<file path="src/rtl/pc_pkg.sv">
// Shared types and encodings for the PC fetch unit: FSM states, next-PC
// select codes and a small decode helper.
package pc_pkg;

    // Fetch sequencer states.
    typedef enum logic [1:0] {
        ST_IDLE  = 2'b00,
        ST_FETCH = 2'b01,
        ST_READY = 2'b10
    } state_t;

    // Next-PC select encodings; the fourth code (2'b11) behaves as sequential.
    localparam logic [1:0] SEL_SEQ = 2'b00;
    localparam logic [1:0] SEL_BR  = 2'b01;
    localparam logic [1:0] SEL_JMP = 2'b10;

    // True when the select code takes its next PC from the target input.
    function automatic logic is_redirect(input logic [1:0] sel);
        return (sel == SEL_BR) || (sel == SEL_JMP);
    endfunction

endpackage : pc_pkg

</file>
<file path="src/rtl/pc_fetch_unit_if.sv">
// Instruction-memory request/acknowledge bus between the fetch unit
// (master) and the instruction memory (slave).
interface pc_fetch_unit_if #(
    parameter int unsigned XLEN = 32
) ();

    logic            imem_req;
    logic [XLEN-1:0] imem_addr;
    logic            imem_ack;
    logic [XLEN-1:0] imem_rdata;

    modport master (
        output imem_req,
        output imem_addr,
        input  imem_ack,
        input  imem_rdata
    );

    modport slave (
        input  imem_req,
        input  imem_addr,
        output imem_ack,
        output imem_rdata
    );

endinterface : pc_fetch_unit_if

</file>
<file path="src/rtl/pc_next_mux.sv">
// Combinational next-PC selection: sequential increment (wrapping modulo
// 2^XLEN) or branch/jump target, plus the alignment check on redirects.
module pc_next_mux
    import pc_pkg::*;
#(
    parameter int unsigned XLEN = 32,
    parameter int unsigned INC  = 4
) (
    input  logic [XLEN-1:0] pc,
    input  logic [1:0]      sel,
    input  logic [XLEN-1:0] target,
    output logic [XLEN-1:0] next_pc,
    output logic            misaligned
);

    // INC is a power of two, so the low bits that must be zero on a redirect
    // are exactly INC-1.
    localparam logic [XLEN-1:0] ALIGN_MASK = XLEN'(INC - 1);
    localparam logic [XLEN-1:0] STEP       = XLEN'(INC);

    // Pick the next PC and flag a redirect whose target is not INC-aligned.
    always_comb begin
        // NOTE: every output gets a default before any branch so no path can
        // leave it unassigned and infer a latch.
        next_pc    = pc + STEP;
        misaligned = 1'b0;
        if (is_redirect(sel)) begin
            next_pc    = target;
            misaligned = |(target & ALIGN_MASK);
        end
    end

endmodule : pc_next_mux

</file>
<file path="src/rtl/pc_fetch_unit.sv">
// Program-counter fetch unit: IDLE -> FETCH -> READY sequencer that fetches
// the instruction at pc_out, latches it into ir, and on request advances
// sequentially, redirects, or traps to TRAP_VEC (saving the PC in epc).
module pc_fetch_unit
    import pc_pkg::*;
#(
    parameter int unsigned     XLEN      = 32,
    parameter logic [XLEN-1:0] RESET_VEC = 32'h0000_0000,
    parameter logic [XLEN-1:0] TRAP_VEC  = 32'h0000_0080,
    parameter int unsigned     INC       = 4
) (
    input  logic            clk,
    input  logic            rst,
    input  logic            enable,
    input  logic [1:0]      sel,
    input  logic [XLEN-1:0] target,
    input  logic            trap,
    pc_fetch_unit_if.master imem,
    output logic [XLEN-1:0] pc_out,
    output logic [XLEN-1:0] ir,
    output logic            ir_valid,
    output logic [XLEN-1:0] epc,
    output logic            misalign
);

    state_t          state;
    state_t          state_nxt;

    logic [XLEN-1:0] next_pc;
    logic            next_misaligned;

    logic            pc_load;
    logic [XLEN-1:0] pc_d;
    logic            epc_load;
    logic            ir_load;
    logic            misalign_nxt;

    pc_next_mux #(
        .XLEN (XLEN),
        .INC  (INC)
    ) u_next_mux (
        .pc         (pc_out),
        .sel        (sel),
        .target     (target),
        .next_pc    (next_pc),
        .misaligned (next_misaligned)
    );

    // State register; reset parks the sequencer in IDLE without waiting for clk.
    always_ff @(posedge clk or posedge rst) begin
        // NOTE: sequential state uses non-blocking assignments so every
        // register samples pre-edge values regardless of block ordering.
        if (rst) begin
            state <= ST_IDLE;
        end else begin
            state <= state_nxt;
        end
    end

    // Next-state decode and register load controls.
    always_comb begin
        state_nxt    = state;
        pc_load      = 1'b0;
        pc_d         = pc_out;
        epc_load     = 1'b0;
        ir_load      = 1'b0;
        misalign_nxt = 1'b0;

        unique case (state)
            ST_IDLE: begin
                state_nxt = ST_FETCH;
            end

            ST_FETCH: begin
                // Request and address stay put until memory acknowledges.
                if (imem.imem_ack) begin
                    ir_load   = 1'b1;
                    state_nxt = ST_READY;
                end
            end

            ST_READY: begin
                if (trap) begin
                    // External trap wins over any pending advance.
                    epc_load  = 1'b1;
                    pc_load   = 1'b1;
                    pc_d      = TRAP_VEC;
                    state_nxt = ST_FETCH;
                end else if (enable) begin
                    pc_load   = 1'b1;
                    state_nxt = ST_FETCH;
                    if (next_misaligned) begin
                        // A misaligned redirect becomes a trap and raises
                        // the one-cycle misalign pulse.
                        epc_load     = 1'b1;
                        pc_d         = TRAP_VEC;
                        misalign_nxt = 1'b1;
                    end else begin
                        pc_d = next_pc;
                    end
                end
            end

            default: begin
                state_nxt = ST_IDLE;
            end
        endcase
    end

    // Architectural registers: PC, instruction, exception PC, misalign pulse.
    always_ff @(posedge clk or posedge rst) begin
        if (rst) begin
            pc_out   <= RESET_VEC;
            ir       <= '0;
            epc      <= '0;
            misalign <= 1'b0;
        end else begin
            if (pc_load) begin
                pc_out <= pc_d;
            end
            if (ir_load) begin
                ir <= imem.imem_rdata;
            end
            if (epc_load) begin
                epc <= pc_out;
            end
            misalign <= misalign_nxt;
        end
    end

    // Bus and status outputs decoded directly from state, so reset clears
    // them immediately.
    assign imem.imem_req  = (state == ST_FETCH);
    assign imem.imem_addr = pc_out;
    assign ir_valid       = (state == ST_READY);

endmodule : pc_fetch_unit
</file>
<file path="src/flat_wrapper.sv">
// flat-port wrapper written by rule: the top's interface ports become plain ports
module pc_fetch_unit_flat import pc_pkg::*;
#(
    parameter int unsigned     XLEN      = 32,
    parameter logic [XLEN-1:0] RESET_VEC = 32'h0000_0000,
    parameter logic [XLEN-1:0] TRAP_VEC  = 32'h0000_0080,
    parameter int unsigned     INC       = 4
)
  (clk, rst, enable, sel, target, trap, pc_out, ir, ir_valid, epc, misalign, imem_imem_req, imem_imem_addr, imem_imem_ack, imem_imem_rdata);
  pc_fetch_unit_if #(.XLEN(XLEN)) imem_i ();
  input  logic clk;
  input  logic rst;
  input  logic enable;
  input  logic [1:0] sel;
  input  logic [XLEN-1:0] target;
  input  logic trap;
  output logic [XLEN-1:0] pc_out;
  output logic [XLEN-1:0] ir;
  output logic ir_valid;
  output logic [XLEN-1:0] epc;
  output logic misalign;
  output wire logic [$bits(imem_i.imem_req)-1:0] imem_imem_req;
  output wire logic [$bits(imem_i.imem_addr)-1:0] imem_imem_addr;
  input wire logic [$bits(imem_i.imem_ack)-1:0] imem_imem_ack;
  input wire logic [$bits(imem_i.imem_rdata)-1:0] imem_imem_rdata;
  assign imem_imem_req = imem_i.imem_req;
  assign imem_imem_addr = imem_i.imem_addr;
  assign imem_i.imem_ack = imem_imem_ack;
  assign imem_i.imem_rdata = imem_imem_rdata;
  pc_fetch_unit #(.XLEN(XLEN), .RESET_VEC(RESET_VEC), .TRAP_VEC(TRAP_VEC), .INC(INC)) u_core (.clk(clk), .rst(rst), .enable(enable), .sel(sel), .target(target), .trap(trap), .imem(imem_i), .pc_out(pc_out), .ir(ir), .ir_valid(ir_valid), .epc(epc), .misalign(misalign));
endmodule
</file>
<file path="config.mk">
export PLATFORM = asap7
export DESIGN_NAME = pc_fetch_unit_flat
export DESIGN_NICKNAME = d
export VERILOG_FILES = /design/src/rtl/pc_pkg.sv /design/src/rtl/pc_fetch_unit_if.sv /design/src/rtl/pc_next_mux.sv /design/src/rtl/pc_fetch_unit.sv /design/src/flat_wrapper.sv
export SDC_FILE = /design/constraint.sdc
export NUM_CORES = 1
export LEC_CHECK = 0
export BUFFER_PORTS_ARGS = -buffer_cell BUFx2_ASAP7_75t_R
export CAP_MARGIN = 20
export CORE_MARGIN = 2
export CORE_UTILIZATION = 54
export CORNER = WC
export DETAILED_ROUTE_END_ITERATION = 8
export MAX_ROUTING_LAYER = M5
export PLACE_DENSITY = 0.85
export SLEW_MARGIN = 30
export SYNTH_ARGS = -nofsm -noshare
export SYNTH_HDL_FRONTEND = slang
export SYNTH_HIERARCHICAL = 1
export SYNTH_MINIMUM_KEEP_SIZE = 0
export SYNTH_SLANG_ARGS = --single-unit
</file>
<file path="constraint.sdc">
# times in ps, capacitances in fF
create_clock -name clk -period 590 [get_ports clk]
set_input_delay 88.5 -clock clk [delete_from_list [all_inputs] [get_ports clk]]
set_output_delay 88.5 -clock clk [all_outputs]
set_load 3 [all_outputs]
</file>
==> results.cfg, run 1 <==
[critical_path]
rr_startpoint = u_core/imem.imem_addr[18]
r2r_slack_ps = 40
start_kind = flip-flop
worstSetupEndpointType = flip-flop
cp.required_ps = 660
crit_arrival_ps = 621
critPathMaxFanout = 9
path_class = reg -> reg
ff2ff_path_depth = 7
reg2reg_to = u_core/imem.imem_addr[31]

[clock_tree]
cts_tree = built
clk_path_buf_depth = 2
cts_hold_buf = 1
cts-buffers-inserted = 9
clk_pin_slew_ps = 46
cts_htree_levels = 3
cts_root_buffer = BUFx4
clock_latency_ps = 98
ctsResizeCount = 0
postCtsSetupBuffers = 0
clock-sinks = 99

[global_routing]
gr-usage-all-layers_pct = 12.5
grt_pass1_vias = 6675
grt_overflow = 0
grt_pass1_wl_mm = 3.70
grt_max_degree = 53

[route]
wl_m3_mm = 1.13
drt-initial-drc-count = 231
wl_per_cell_um = 2.27
via_count = 7519
route.detailed.drc = 0
vias_per_cell = 7.07
drtAntennaViolNets = 0
routed_wl_mm = 2.42
dr.pass1.iters = 4
m4_length_um = 309
m2_length_um = 850

[yosys]
synth_cells = 705
synth_area_um2 = 94.5
synth-seq-cells = 99
seq_area_frac_synth_pct = 39.7
syn_avg_cell_area_um2 = 0.134
yosysWarnings = 34
yosysUniqueCellTypes = 34

[timing]
period_minus_slack_ps = 550
tightest_slew_ps = 200
finalSetupViolCount = 0
hold_ws_ps = 16.1
setup_ws_ps = 39.6
hold_viol = 0
rsz0062_at_grt = no
fin_worst_skew_ps = 7.44
fmax_mhz = 1820
final.period_utilization_pct = 93.3
tns_ps = 0
slew_headroom_pct = 37.4
maxSlewViolCount = 0

[place]
io_buffers = 201
place_area_um2 = 111
post-dp-hpwl_mm = 1.85
place_ws_ps = 55.0
gp_congestion = 0.695
dp.cells = 1045

[floorplanning]
fp.dieH_um = 17.2
die_width_um = 17.2
die_area_um2 = 297
rows = 48
start_util_pct = 55.3
core-area_um2 = 171
ioPinCount = 202

[status]
run_status = finished, final reports clean

[power]
power_density_mw_per_mm2 = 7680
leakage_nw = 1140
power.total_mw = 0.867
ir_drop_mv = 2.17

[layout]
finalNonFillerCells = 1063
layout_common_cells = BUFx2, INVx1, DFFASRHQNx1, TIEHIx1, AND4x1
drive_above_1_share_pct = 38.3
nets = 1034
antenna_cells = 0
final_area_um2 = 113
fillerInstances = 922
finalCoreUtilization_pct = 66.1
area_delta_synth_final_pct = 19.5
final_common_cell = BUFx2

[worst_hold_path]
hp-class = in -> reg
hold_start = enable
min_to = u_core/misalign
whs_path_depth = 2

[job]
drv_cap = 0
-- report_power, final --
part,leakage (nW),internal (mW),switching [mW]
clock,26.5,0.0309,0.0532
sequential,237,0.255,0.0533
combinational,876,0.190,0.283
total,1140,0.476,0.390
-- sequential cells by signal, summed over array words and instances, names as in the netlist --
signal / flops
u_core/misalign: 1
u_core/ir: 32
u_core/state: 2
u_core/imem.imem_addr: 32
u_core/epc: 32
-- layer usage --
metal | track usage (%) | vias up | share of wire (%)
M7 | - | - | 0
M2 | 21.5 | 3941 | 35
M1 | - | 2783 | -
M6 | - | 0 | 0
M3 | 18.5 | 656 | 47
M4 | 3.65 | 139 | 13
M5 | 3.53 | 0 | 5.3
-- worst max path at each step --
| stage | start | to |
|---|---|---|
| 5_1_grt | u_core/imem.imem_addr[6] | u_core/imem.imem_addr[20] |
| 6_report | u_core/imem.imem_addr[18] | u_core/imem.imem_addr[31] |
| 3_5_place_dp | u_core/imem.imem_addr[18] | u_core/imem.imem_addr[31] |
| 2_1_floorplan | rst | u_core/epc[0] |
| 3_3_place_gp | u_core/imem.imem_addr[18] | u_core/imem.imem_addr[31] |
| 4_1_cts | u_core/imem.imem_addr[18] | u_core/imem.imem_addr[31] |
-- cells in the mapped netlist, drive strengths merged --
library cell  count  area [um2]
AO21             52        4.99
XOR2              9        1.46
AOI21            70        8.16
AND4             93        9.62
AND2             26        2.33
OR3               2       0.175
XNOR2             4       0.642
OA21              4       0.408
BUF              87        8.28
NAND3             6        1.22
DFFASRHQN        99        37.5
OR2              13        1.22
OA31             17        3.72
INV             153        6.75
NOR2              2       0.175
AND3             15        1.31
AOI211            1       0.175
AND5             38        4.96
AO221             3       0.437
TIEHI             1      0.0437
NAND2            10       0.875
-- layout make-up --
| type | count | area (um2) | share of cell area, % |
|---|---|---|---|
| Multi-Input combinational cell | 365 | 41.9 | 37.1 |
| Sequential cell | 99 | 37.5 | 33.2 |
| Timing Repair Buffer | 236 | 18.0 | 15.9 |
| Inverter | 153 | 6.79 | 6.02 |
| Tie cell | 99 | 4.33 | 3.83 |
| Tap cell | 96 | 2.80 | 2.48 |
| Clock buffer | 10 | 1.12 | 0.994 |
| Clock inverter | 5 | 0.452 | 0.400 |
-- cells by family after synthesis --
family / synth area share (%)
compound gates: 18.9
other cells: 0.0463
flops: 39.7
simple gates: 23.2
buf+inv: 15.9
xor+xnor: 2.22
-- critical path: stages, from the launching register on --
cell and delay [ps]:
DFFASRHQNx1 104, INVx1 64, AND4x1 89, AND4x2 78, AND5x1 65, AO221x1 33
AND5x1 59, AO21x2 27
(Power assumes the default switching activity.)
==> run 2, diff against run 1 <==
Settings changed: CORE_UTILIZATION 54 to 55, CTS_BUF_LIST set to BUFx4_ASAP7_75t_R BUFx8_ASAP7_75t_R, PLACE_DENSITY 0.85 to 0.87.
==> run 2 against run 1 <==
Net effect: clock power down 8.3%; clock skew up 0.066 ps; critical path type is now reg -> out; fmax down 2.1%.
==> results.cfg, run 2 (same netlist as run 1, synthesis figures left out) <==
[place]
place_ws_ps = 47.7
io_buffers = 201
dp.cells = 1039
gp_congestion = 0.664
post-dp-hpwl_mm = 1.81

[timing]
period_minus_slack_ps = 562
tns_ps = 0
maxSlewViolCount = 0
finalSetupViolCount = 0
tightest_slew_ps = 204
rsz0062_at_grt = no
slew_headroom_pct = 36.3
setup_ws_ps = 28.1
fmax_mhz = 1780
final.period_utilization_pct = 95.2
fin_worst_skew_ps = 7.51
hold_viol = 0

[critical_path]
cp.required_ps = 501
start_kind = flip-flop
crit_arrival_ps = 473
rr_startpoint = u_core/imem.imem_addr[18]
critPathMaxFanout = 52
worstSetupStartpoint = u_core/state[0]
worstSetupEndpointType = output pin
path_class = reg -> out

[layout]
final_common_cell = BUFx2
layout_common_cells = BUFx2, INVx1, DFFASRHQNx1, TIEHIx1, AND4x1
finalNonFillerCells = 1057
drive_above_1_share_pct = 38.0
antenna_cells = 0
nets = 1030
area_delta_synth_final_pct = 18.6

[floorplanning]
ioPinCount = 202
start_util_pct = 57.2
rows = 47
core-area_um2 = 165
die_area_um2 = 293
die_width_um = 17.1
fp.dieH_um = 17.1

[route]
route.detailed.drc = 0
drt-initial-drc-count = 336
vias_per_cell = 7.09
routed_wl_mm = 2.38
m4_length_um = 298
m2_length_um = 834
via_count = 7498
wl_m3_mm = 1.09
dr.pass1.iters = 4
drtAntennaViolNets = 0
wl_per_cell_um = 2.25

[power]
pwr-share-comb_pct = 54.8
ir_drop_mv = 2.23
p_int_mw = 0.468
p_clk_share_pct = 9.0
p_sw_mw = 0.386
power_density_mw_per_mm2 = 7630
power.total_mw = 0.856
leakage_nw = 1120
switching_share_pct = 45.2
p_seq_share_pct = 36.2

[worst_hold_path]
hp-class = in -> reg
hold_start = enable

[global_routing]
grt_pass1_wl_mm = 3.62
gr-usage-all-layers_pct = 12.2
grt_pass1_vias = 6738
grt_max_degree = 58
grt_overflow = 0

[clock_tree]
clock_latency_ps = 96
ctsResizeCount = 0
cts_tree = built
cts-buffers-inserted = 9
clk_pin_slew_ps = 42
cts_htree_levels = 3
cts_root_buffer = BUFx4
clk_path_buf_depth = 2
clock-sinks = 99

[status]
run_status = finished, final reports clean

[job]
drv_cap = 0
## run 2: final cells by class
cell class                 count  area, um2
sequential                    99       37.5
clock buffer                  10       1.02
tap                           94       2.74
clock inverter                 5      0.365
inverter                     153       6.79
timing repair buffer         232       17.4
tie                           99       4.33
multi-input combinational    365       41.9
fill                         869       53.1
## run 2: critical path, stage by stage (launching register included)
cell and delay [ps]:
DFFASRHQNx1 154, BUFx3 123, AND2x4 57, BUFx2 36
## run 2: worst paths after layout
| kind | end | slack, ps | depth (start not counted) |
|---|---|---|---|
| worst min-delay path | u_core/misalign | 17 | 2 |
| min in group asynchronous | u_core/ir[4] | 27 | 3 |
| worst max-delay path | ir_valid | 28 | 3 |
| max in group asynchronous | u_core/epc[2] | 442 | 5 |
| worst min register to register | u_core/ir[22] | 82 | 1 |
| worst max register to register | u_core/imem.imem_addr[31] | 41 | 7 |
## run 2: per-layer routing
metal	share of wire (%)	global-route usage, %	up-vias
M7	0	-	-
M6	0	-	0
M5	6.4	4.18	0
M4	13	3.68	133
M3	46	17.5	635
M2	35	20.9	3955
M1	-	-	2775
## run 2: timing repair
| action | in CTS | in global routing |
|---|---|---|
| endpoints found under the setup margin | 0 | 0 |
| setup buffers | 0 | 0 |
| endpoints found under the hold margin | 0 | 11 |
| hold buffers | 0 | 1 |
## run 2: metrics by stage
stage	utilization (%)	cell area [um2]	hold slack [ps]
after floorplan	-	98.8	81.1
after global placement	66.7	110	82.9
after detailed placement	66.7	110	84.0
after CTS	67.5	111	13.6
after global routing	67.9	112	10.1
final	67.9	112	17.0
## run 2: power by group through the flow
stage               combinational, mW  sequential, mW  clock, mW
floorplan                       0.358           0.305          0
global placement                0.466           0.312          0
detailed placement              0.470           0.315          0
CTS                             0.471           0.310     0.0769
global route                    0.491           0.314     0.0819
finish                          0.469           0.310     0.0771
==> run 3, diff against run 2 <==
Settings changed: CORE_MARGIN 2 to 1.
==> run 3 against run 2 <==
Net effect: die area shrank 22%; critical path depth is the same; non-clock buffer count grew 3; setup slack lost 1.5 ps; hold slack lost 1.0 ps; clock-buffer cell count grew 1; clock skew grew 1.0 ps; final area grew 0.38%; sequential power is essentially flat; power grew 0.25%; combinational power is essentially flat; largest cell class unchanged.
==> results.cfg, run 3 (same netlist as run 1, synthesis figures left out) <==
[critical_path]
path_common_cell = BUFx2
path_class = reg -> out
crit_chain = BUFx2, AND2x4, BUFx2
max_stage_delay_ps = 165
r2r_slack_ps = 37
worstSetupEndpointType = output pin
crit_arrival_ps = 475
cp.required_ps = 501
crit_slowest_cell = DFFASRHQNx1
critPathMaxFanout = 29
critical_path.top_delay_family = flip-flops
start_kind = flip-flop
timing.critical_path.buf_inv = 2

[global_routing]
gr-usage-all-layers_pct = 15.3
grt_use_m2_pct = 27.6
grt_overflow = 0
globalRoute.busiestLayer = M2
grt_pass1_vias = 6840
m3_usage_pct = 22.2
grt_use_m4_pct = 2.65
grt_pass1_wl_mm = 3.46
grt_max_degree = 42

[route]
wl_per_cell_um = 2.10
vias_per_cell = 7.13
routed_wl_mm = 2.23
via_count = 7574
dr.pass1.iters = 4
drt-initial-drc-count = 192
route.detailed.drc = 0
drtAntennaViolNets = 0

[floorplanning]
fp.dieH_um = 15.1
start_util_pct = 55.8
ioPinCount = 202
die_width_um = 15.1
core-area_um2 = 169
die_area_um2 = 228
rows = 48

[clock_tree]
cts_tree = built
cts_htree_levels = 3
clock_latency_ps = 99
clk_path_buf_depth = 2
postCtsSetupBuffers = 0
cts_root_buffer = BUFx4
clk_pin_slew_ps = 42
cts-buffers-inserted = 9
clock-sinks = 99

[layout]
nets = 1033
area_delta_synth_final_pct = 19.1
fillerInstances = 923
multi_input_area_um2 = 41.9
final_common_cell = BUFx2
regArea_um2 = 37.5
drive_above_1_share_pct = 38.2
layout_common_cells = BUFx2, INVx1, DFFASRHQNx1, TIEHIx1, AND4x1
antenna_cells = 0

[place]
post-dp-hpwl_mm = 1.67
io_buffers = 201
gp_congestion = 0.713

[timing]
finalSetupViolCount = 0
tns_ps = 0
maxSlewViolCount = 0
period_minus_slack_ps = 563
slew_headroom_pct = 35.1
rsz0062_at_grt = no
fin_worst_skew_ps = 8.53
final.period_utilization_pct = 95.5
fmax_mhz = 1780
tightest_slew_ps = 208
hold_viol = 0

[power]
leakage_nw = 1130
power_density_mw_per_mm2 = 7620
ir_drop_mv = 2.21
power.total_mw = 0.858

[worst_hold_path]
hp-class = in -> reg

[job]
drv_cap = 0

[status]
run_status = finished, final reports clean
run 3: cell count changes in the layout (fill, tap and decap cells not counted), sizes merged:
| cell | before | now |
|---|---|---|
| BUF | 242 | 246 |
| INV | 158 | 157 |
run 3: through the flow:
step / hold slack [ps] / utilization, % / instances / cell area (um2) / worst slack (ps)
after CTS: 2.33 / 66.4 / 1061 / 112 / 26.4
after detailed placement: 84.1 / 65.5 / 1046 / 111 / 41.9
final: 16.0 / 66.4 / 1062 / 113 / 26.7
after global routing: 8.56 / 66.4 / 1062 / 113 / 5.62
after floorplan: 81.1 / - / 803 / 98.8 / 37.7
after global placement: 83.0 / 65.2 / 1044 / 110 / 53.6
run 3: area by class of cell:
type                    count  share of cell area, %
clock inverters             4                  0.298
repair buffers            235                   15.7
flip-flops and latches     99                   33.4
inverters                 153                   6.04
clock buffers              11                  0.998
tie cells                  99                   3.85
well taps                  96                   2.49
multi-input cells         365                   37.2
run 3: worst paths after layout:
path | from | cells past startpoint | endpoint
setup / recovery | u_core/state[0] | 3 | ir_valid
hold / removal | enable | 2 | u_core/misalign
setup reg to reg | u_core/imem.imem_addr[5] | 7 | u_core/imem.imem_addr[24]
hold reg to reg | u_core/ir[11] | 1 | u_core/ir[11]
max in group asynchronous | rst | 4 | u_core/imem.imem_addr[5]
min in group asynchronous | rst | 3 | u_core/epc[17]
run 3: worst reg2reg max path, delay by kind of cell (launching register included):
kind,cells,stage delay [ps]
flip-flops,1,103
AND/OR/NAND/NOR,4,330
AO/OA/AOI/OAI,2,67
buffers and inverters,1,29
run 3: repair_timing:
| action | CTS | global route |
|---|---|---|
| hold buffers | 0 | 1 |
| hold endpoints to repair | 0 | 4 |
| resized for setup | 0 | 0 |
run 3: where the power goes:
group	switching (mW)	internal (mW)	total [mW]
logic	0.279	0.188	0.468
clock network	0.0520	0.0290	0.0811
registers	0.0538	0.255	0.309
total	0.385	0.472	0.858
run 3: per-layer routing:
| metal | vias up | wire [um] |
|---|---|---|
| M1 | 2782 | - |
| M7 | - | 0 |
| M4 | 133 | 271 |
| M3 | 679 | 1050 |
| M2 | 3980 | 777 |
| M5 | 0 | 132 |
| M6 | 0 | 0 |
